### src/rtl/seg_pkg.sv
// Shared constants and hex-to-segment glyph table for the seven-segment display.
// Latency: none (constants and a pure function).
// Backpressure: none.
package seg_pkg;

  localparam int         NUM_DIGITS = 4;
  localparam logic [6:0] SEG_OFF    = 7'h7F;
  localparam logic [3:0] AN_OFF     = 4'hF;

  // Active-low glyphs, bit 0 = segment a ... bit 6 = segment g; b and d are lowercase.
  function automatic logic [6:0] hex_to_seg(input logic [3:0] nib);
    logic [6:0] s;
    s = SEG_OFF;
    case (nib)
      4'h0: s = 7'h40;
      4'h1: s = 7'h79;
      4'h2: s = 7'h24;
      4'h3: s = 7'h30;
      4'h4: s = 7'h19;
      4'h5: s = 7'h12;
      4'h6: s = 7'h02;
      4'h7: s = 7'h78;
      4'h8: s = 7'h00;
      4'h9: s = 7'h10;
      4'hA: s = 7'h08;
      4'hB: s = 7'h03;
      4'hC: s = 7'h46;
      4'hD: s = 7'h21;
      4'hE: s = 7'h06;
      4'hF: s = 7'h0E;
      default: s = SEG_OFF;
    endcase
    return s;
  endfunction

endpackage

### src/rtl/seg_hex_decode.sv
// Combinational 4-bit hex nibble to active-low seven-segment pattern.
// Latency: 0 cycles (pure combinational).
// Backpressure: none.
module seg_hex_decode
  import seg_pkg::*;
(
  input  logic [3:0] nibble,
  output logic [6:0] seg
);

  // Table lookup shared with every other display user.
  always_comb begin
    seg = hex_to_seg(nibble);
  end

endmodule

### src/rtl/seg_scan_ctrl.sv
// Four-digit common-anode scan controller with per-digit blink and dp; SEG_SCAN_LZ_BLANK_EN adds leading-zero blanking.
// Latency: outputs registered, 1 cycle after an index/phase change; data snapshotted once per frame.
// Backpressure: none; en=0 darkens the display and freezes all counters.
module seg_scan_ctrl
  import seg_pkg::*;
#(
  parameter int REFRESH_DIV = 100000,
  parameter int BLINK_DIV   = 25000000
) (
  input  logic        clk,
  input  logic        rst_n,
  input  logic        en,
  input  logic [15:0] value,
  input  logic [3:0]  dp_mask,
  input  logic [3:0]  blink_mask,
  output logic [3:0]  an,
  output logic [6:0]  seg,
  output logic        dp,
  output logic        blink_phase,
  output logic        frame_start
);

  localparam int RW = (REFRESH_DIV > 1) ? $clog2(REFRESH_DIV) : 1;
  localparam int BW = (BLINK_DIV > 1) ? $clog2(BLINK_DIV) : 1;

  logic [RW-1:0]           ref_cnt;
  logic [BW-1:0]           blink_cnt;
  logic [1:0]              idx;
  logic [15:0]             sh_value;
  logic [NUM_DIGITS-1:0]   sh_dp;
  logic [NUM_DIGITS-1:0]   sh_blink;
  logic                    loaded;

  logic                    ref_tc;
  logic                    blink_tc;
  logic                    wrap;
  logic                    snap;
  logic [3:0]              cur_nib;
  logic [6:0]              dec_seg;
  logic [NUM_DIGITS-1:0]   lz_blank;
  logic                    digit_off;
  logic [6:0]              seg_next;
  logic                    dp_next;

  assign ref_tc   = (ref_cnt == RW'(REFRESH_DIV - 1));
  assign blink_tc = (blink_cnt == BW'(BLINK_DIV - 1));
  assign wrap     = en && ref_tc && (idx == 2'd3);
  // Snapshot on every frame wrap, and on the very first enabled cycle so the display
  // does not sit on reset data for a whole frame.
  assign snap     = en && (wrap || !loaded);

  // Refresh counter and digit index; both freeze while en is low.
  always_ff @(posedge clk) begin
    if (!rst_n) begin
      ref_cnt <= '0;
      idx     <= 2'd0;
    end else if (en) begin
      if (ref_tc) begin
        ref_cnt <= '0;
        idx     <= idx + 2'd1;
      end else begin
        ref_cnt <= ref_cnt + 1'b1;
      end
    end
  end

  // Blink counter and phase, free of any coupling to the refresh counter.
  always_ff @(posedge clk) begin
    if (!rst_n) begin
      blink_cnt   <= '0;
      blink_phase <= 1'b1;
    end else if (en) begin
      if (blink_tc) begin
        blink_cnt   <= '0;
        blink_phase <= ~blink_phase;
      end else begin
        blink_cnt <= blink_cnt + 1'b1;
      end
    end
  end

  // Shadow registers: displayed data only changes at frame boundaries so a frame never tears.
  always_ff @(posedge clk) begin
    if (!rst_n) begin
      sh_value    <= '0;
      sh_dp       <= '0;
      sh_blink    <= '0;
      loaded      <= 1'b0;
      frame_start <= 1'b0;
    end else begin
      frame_start <= wrap;
      if (snap) begin
        sh_value <= value;
        sh_dp    <= dp_mask;
        sh_blink <= blink_mask;
        loaded   <= 1'b1;
      end
    end
  end

  assign cur_nib = sh_value[{idx, 2'b00} +: 4];

  seg_hex_decode u_dec (
    .nibble (cur_nib),
    .seg    (dec_seg)
  );

  // Leading-zero mask: a digit blanks only if it and every higher digit hold zero; digit 0 never blanks.
  always_comb begin
    lz_blank = '0;
`ifdef SEG_SCAN_LZ_BLANK_EN
    lz_blank[3] = (sh_value[15:12] == 4'h0);
    lz_blank[2] = lz_blank[3] && (sh_value[11:8] == 4'h0);
    lz_blank[1] = lz_blank[2] && (sh_value[7:4] == 4'h0);
    lz_blank[0] = 1'b0;
`endif
  end

  // Per-digit blink gate and dp; the anode stays on so a blanked digit never changes ghosting.
  always_comb begin
    digit_off = sh_blink[idx] && !blink_phase;
    seg_next  = (digit_off || lz_blank[idx]) ? SEG_OFF : dec_seg;
    dp_next   = digit_off ? 1'b1 : ~sh_dp[idx];
  end

  // Registered pin drivers; dark whenever en is low.
  always_ff @(posedge clk) begin
    if (!rst_n) begin
      an  <= AN_OFF;
      seg <= SEG_OFF;
      dp  <= 1'b1;
    end else if (en) begin
      an  <= ~(4'b0001 << idx);
      seg <= seg_next;
      dp  <= dp_next;
    end else begin
      an  <= AN_OFF;
      seg <= SEG_OFF;
      dp  <= 1'b1;
    end
  end

endmodule

### config.mk
export PLATFORM = asap7
export DESIGN_NAME = seg_scan_ctrl
export DESIGN_NICKNAME = d
export VERILOG_FILES = /design/src/rtl/seg_pkg.sv /design/src/rtl/seg_hex_decode.sv /design/src/rtl/seg_scan_ctrl.sv
export SDC_FILE = /design/constraint.sdc
export NUM_CORES = 1
export LEC_CHECK = 0
export BUFFER_PORTS_ARGS = -buffer_cell BUFx4_ASAP7_75t_R
export CAP_MARGIN = 5
export CORE_ASPECT_RATIO = 0.9
export CORE_UTILIZATION = 60
export CORNER = TC
export DETAILED_ROUTE_END_ITERATION = 6
export PLACE_DENSITY = 0.9
export RECOVER_POWER = 100
export SLEW_MARGIN = 20
export SYNTH_ARGS = -nofsm -noshare
export SYNTH_HDL_FRONTEND = slang
export SYNTH_HIERARCHICAL = 1
export SYNTH_MINIMUM_KEEP_SIZE = 0
export SYNTH_SLANG_ARGS = --single-unit
### constraint.sdc
# times in ps, capacitances in fF
create_clock -name clk -period 600 [get_ports clk]
set_clock_uncertainty 20 [all_clocks]
set_input_delay 30 -clock clk [delete_from_list [all_inputs] [get_ports clk]]
set_output_delay 30 -clock clk [all_outputs]
set_load 2 [all_outputs]
==> results by group, run 1 <==
Timing
  • Setup ws final: 115 ps
  • Final period util: 0.808
  • Hold WS: 12.2 ps
  • Setup TNS: 0 ps
  • Final Hold Viols: 0
  • Worst slew pin tran: 192 ps
  • Setup-failing EPs final: 0
  • Headroom to the max-slew limit: 0.399
  • RSZ-0062 raised after global routing: no
  • Max Freq: 2060 MHz
  • Min Clock Period, post-route: 485 ps
  • Slew Limit Fails: 0

Synth
  • Post-synth cell types: 32
  • YS warnings: 33
  • Number of synthesized register bits: 83
  • Top cells by area, synth: DFFHQNx1, OA211x2, AO21x1
  • Cell Area, Synth: 58.8 um2
  • Share of synthesized registers carrying an async set or reset: 0
  • Count leader, synth: DFFHQNx1
  • Avg Cell Area, Syn: 0.132 um2
  • Post-Syn Nets: 473
  • Area share of the largest cell type after synthesis: 0.412
  • Leading area contributor after synthesis: DFFHQNx1
  • Most used DFF post-synth: DFFHQNx1
  • Leading cell types by count after synthesis: DFFHQNx1, INVx1, AO21x1
  • Synth Instances: 446
  • Sequential element share of the synthesized area: 0.412

Finish
  • Final cell count without fillers: 572
  • N_diodes: 0
  • Final net count: 526
  • Area Growth Syn to Fin: 11.3%
  • Share of cells above drive strength 1: 0.377

Routing
  • Routed M2 length: 370 um
  • DR vias: 3968
  • DR pass1 iterations: 4
  • WL/cell: 1.60 um
  • 1st-iter DRT viols: 149
  • Total wire length: 913 um
  • DR WL M4: 77 um
  • DRC violation count after routing: 0
  • Post-DRT Antenna Nets: 0
  • M3 routed WL: 437 um
  • Via-to-Cell Ratio: 6.94

Worst setup path
  • FF-to-FF End: sh_dp[2]$_SDFFE_PN0P_
  • CP Class: flip-flop to flip-flop
  • Crit path required time: 631 ps
  • Crit path launch type: flip-flop
  • Crit Path Max Fanout: 26
  • Worst reg2reg path depth: 5
  • R2r setup slk: 115 ps
  • Worst r2r src: idx[1]$_SDFFE_PN0P_
  • Crit. Startpoint: idx[1]$_SDFFE_PN0P_
  • CP Capture Type: flip-flop
  • Crit path DAT: 516 ps

Clock tree
  • Clock latency at the later pin of the worst-skew pair: 65 ps
  • Clock Sinks: 83
  • Worst-path clk slew: 40 ps
  • Inserted Clock Buffers: 9
  • Clk root buf: BUFx2
  • Clock Path Buffers: 2
  • Clock H-tree levels: 3
  • CTS tree: done

GRT
  • Vias in the first global route: 3668
  • Pin count of the biggest net entering global routing: 56
  • Global-route wire length before repair: 1550 um
  • GR Overflow Total: 0
  • Overall routing resource usage: 0.0821

Placed design
  • Detail Placement HPWL: 615 um
  • Port Buffer Count: 40
  • Dpl ws: 159 ps
  • Dpl cells: 528
  • Placer Congestion: 0.544

Floorplan
  • Starting density of the core: 0.618
  • Die Span X: 12.4 um
  • Die Y: 11.4 um
  • # IOs: 41
  • Core Area: 95.2 um2
  • Row count: 34
  • Die footprint: 142 um2

Hold path
  • WHS Endpoint: sh_value[0]$_SDFFE_PN0P_
  • Worst hold path cell count: 4
  • Hold/Removal Path Class: primary input to flip-flop
  • Worst hold start: value[0]

Job
  • Max Cap Viol: 0

Power and ir drop
  • Worst vdd rail ir drop: 0.00178 V
  • Power density cells: 4720 nW/um2
  • Lkg Pwr: 60.8 nW

Outcome
  • Status: finished, final reports clean
==> critical path: stages (launching register included) <==
cell	delay [ps]
DFFHQNx1	88
OR2x2	37
OR5x1	47
OR4x1	101
NAND2x1	121
OA211x2	52
==> what timing repair did <==
item	CTS	global route
hold buffers	27	1
gates resized for setup	0	0
hold endpoints to repair	41	2
setup buffers	0	0
==> through the flow <==
step | util | cell area, um2 | total power [mW]
global placement | 0.650 | 61.9 | 0.215
floorplan | - | 58.8 | 0.209
global route | 0.688 | 65.5 | 0.317
finish | 0.688 | 65.5 | 0.309
detailed placement | 0.650 | 61.9 | 0.215
CTS | 0.688 | 65.5 | 0.310
==> state kept, by name, indices dropped and copies added (netlist names), 2 cells and up <==
name       count
blink_cnt     25
ref_cnt       17
sh_value      16
seg            7
an             4
sh_blink       4
sh_dp          4
idx            2
==> area by class of cell <==
class | instances | area, um2
clock buffers | 14 | 1.50
fillers | 431 | 29.7
flip-flops and latches | 83 | 24.2
clock inverters | 2 | 0.146
multi-input cells | 281 | 28.8
well taps | 68 | 1.98
inverters | 55 | 2.62
repair buffers | 69 | 6.17
==> routing by layer <==
metal / GRT usage / vias to the layer above / part of all wire
M7: 0 / - / 0
M3: 0.161 / 216 / 0.48
M2: 0.193 / 2088 / 0.41
M4: 0.0212 / 29 / 0.084
M1: - / 1633 / -
M5: 0.0257 / 2 / 0.031
M6: 0 / 0 / 0
==> cell families (layout without fill, tap and decap cells) <==
kind of cell | after synthesis | count (layout) | synth area share
fa+ha+maj | 1 | 1 | 0.00223
xor+xnor | 23 | 23 | 0.0630
simple gates | 162 | 162 | 0.258
flops | 83 | 83 | 0.412
buf+inv | 82 | 140 | 0.0970
compound gates | 95 | 95 | 0.168
==> layout by cell type, fill, tap and decap left out, drive strengths merged, types with 20 or more instances in the layout <==
master  netlist  final
OA211        33     33
AO21         42     42
BUF          27     83
DFFHQN       83     83
AND3         25     25
INV          55     57
OR4          21     21
NAND2        20     20
AND2         27     27
OR3          29     29
==> power by group <==
part	leakage (nW)	switching (mW)	internal, mW
Combinational	40.5	0.0169	0.0218
Sequential	18.4	0.00339	0.169
Clock	1.96	0.0545	0.0433
==> how the worst max path moves through the flow <==
stage and end:
3_5_place_dp sh_value[4]$_SDFFE_PN0P_, 4_1_cts sh_dp[1]$_SDFFE_PN0P_, 6_report sh_dp[2]$_SDFFE_PN0P_, 2_1_floorplan seg[6]$_SDFF_PP1_, 3_3_place_gp sh_value[4]$_SDFFE_PN0P_, 5_1_grt sh_dp[2]$_SDFFE_PN0P_
Note: power is estimated with default switching activity, not from simulation.
==> run 2: changes to the inputs <==
clock period = 490 ps   (was 600 ps; I/O delays follow)
==> run 2 against run 1 <==
Effect of this change: final area rose by 1.1%; clock power is 56% higher; non-clock buffer count increased by 1; global-route usage increased by 0.26 points; die area unchanged; flip-flop and latch count stayed put; first-iteration DRC count fell by 15%; final cell count increased by 0.17%.
==> results by group, run 2 (synthesized netlist as in run 1, its figures left out) <==
Outcome
  • Status: finished, final reports clean

Floorplan
  • Die Y: 11.4 um
  • Row count: 34
  • Core Area: 95.2 um2
  • Die Span X: 12.4 um
  • Starting density of the core: 0.618
  • # IOs: 41
  • Die footprint: 142 um2

Finish
  • Area Growth Syn to Fin: 12.6%
  • Max FFs per register: 25
  • Top reg by flops: blink_cnt
  • Layout fillers: 455
  • Footprint of the multi-input gates: 28.9 um2
  • Final core utilization: 0.695
  • Biggest regs: blink_cnt x25, ref_cnt x17, sh_value x16
  • Final net count: 527
  • Most common cell after layout, fill and taps aside: DFFHQNx1
  • Share of cells above drive strength 1: 0.380
  • Final cell count without fillers: 573
  • FF+latch area: 24.2 um2
  • Final instance area: 66.2 um2
  • N_diodes: 0
  • Most frequent cells in the layout: DFFHQNx1, INVx1, AO21x1, BUFx2, BUFx4

Worst setup path
  • Crit path required time: 523 ps
  • Crit path launch type: flip-flop
  • Crit path DAT: 448 ps
  • CP Class: flip-flop to flip-flop
  • Crit Path Max Fanout: 26
  • CP Capture Type: flip-flop

Power and ir drop
  • Lkg Pwr: 62.0 nW
  • Worst vdd rail ir drop: 0.00255 V
  • Power density cells: 6230 nW/um2
  • Tot Pwr: 412 uW

Timing
  • RSZ-0062 raised after global routing: no
  • Min Clock Period, post-route: 415 ps
  • Setup ws final: 75.2 ps
  • Worst slew pin tran: 190 ps
  • Slew Limit Fails: 0
  • Headroom to the max-slew limit: 0.407
  • Final Hold Viols: 0
  • Setup TNS: 0 ps
  • Hold WS: 5.68 ps
  • Max Freq: 2410 MHz
  • Setup-failing EPs final: 0
  • Final period util: 0.847

Routing
  • DRC violation count after routing: 0
  • WL/cell: 1.66 um
  • DR pass1 iterations: 4
  • DR vias: 3998
  • Via-to-Cell Ratio: 6.98
  • 1st-iter DRT viols: 127
  • Post-DRT Antenna Nets: 0
  • Total wire length: 951 um

GRT
  • Global-route wire length before repair: 1580 um
  • Pin count of the biggest net entering global routing: 56
  • GR Overflow Total: 0
  • Overall routing resource usage: 0.0847
  • Vias in the first global route: 3714

Clock tree
  • Clock latency at the later pin of the worst-skew pair: 66 ps
  • Worst-path clk slew: 41 ps
  • Clock Sinks: 83
  • CTS tree: done
  • Clk root buf: BUFx2
  • Clock Path Buffers: 2
  • Cts repair resizes: 0
  • Clock H-tree levels: 3
  • Inserted Clock Buffers: 9

Placed design
  • Dpl ws: 95.8 ps
  • Port Buffer Count: 40
  • Placement Cell Area: 62.0 um2
  • Placer Congestion: 0.547
  • Dpl cells: 529
  • Detail Placement HPWL: 655 um

Job
  • Max Cap Viol: 0

Hold path
  • Hold/Removal Path Class: primary input to flip-flop
[run 2: power breakdown]
group	switching (mW)	internal (mW)	total (mW)
sequential	0.00425	0.207	0.211
clock	0.0681	0.0850	0.153
combinational	0.0209	0.0267	0.0476
total	0.0932	0.319	0.412
[run 2: final timing paths]
| path | endpoint | cells past startpoint | from | slack, ps |
|---|---|---|---|---|
| max | sh_value[0]$_SDFFE_PN0P_ | 6 | idx[0]$_SDFFE_PN0P_ | 75 |
| min | sh_value[12]$_SDFFE_PN0P_ | 4 | value[12] | 6 |
| max reg2reg | sh_value[0]$_SDFFE_PN0P_ | 6 | idx[0]$_SDFFE_PN0P_ | 75 |
| min reg2reg | loaded$_SDFFE_PN0P_ | 1 | loaded$_SDFFE_PN0P_ | 35 |
[run 2: per-layer routing]
| metal | part of all wire | wire (um) | track usage |
|---|---|---|---|
| M2 | 0.38 | 364 | 0.191 |
| M3 | 0.49 | 467 | 0.170 |
| M4 | 0.093 | 88 | 0.0235 |
| M5 | 0.030 | 29 | 0.0284 |
| M6 | 0.0011 | 1 | 0 |
| M7 | 0 | 0 | 0 |
[run 2: repair_timing]
| action | in CTS | in global routing |
|---|---|---|
| setup buffers | 0 | 0 |
| hold endpoints to repair | 49 | 0 |
| hold buffers | 28 | 0 |
[run 2: cell type report]
type	count	share of cell area
Sequential cell	83	0.366
Multi-Input combinational cell	281	0.437
Inverter	55	0.0396
Tap cell	68	0.0300
Clock buffer	16	0.0339
Timing Repair Buffer	70	0.0943
[run 2: critical path, stage by stage, from the launching register on]
cell and delay (ps):
DFFHQNx1 95, OR2x2 43, OR5x1 48, OR4x1 38, BUFx2 47, NAND2x2 63, OA211x2 44
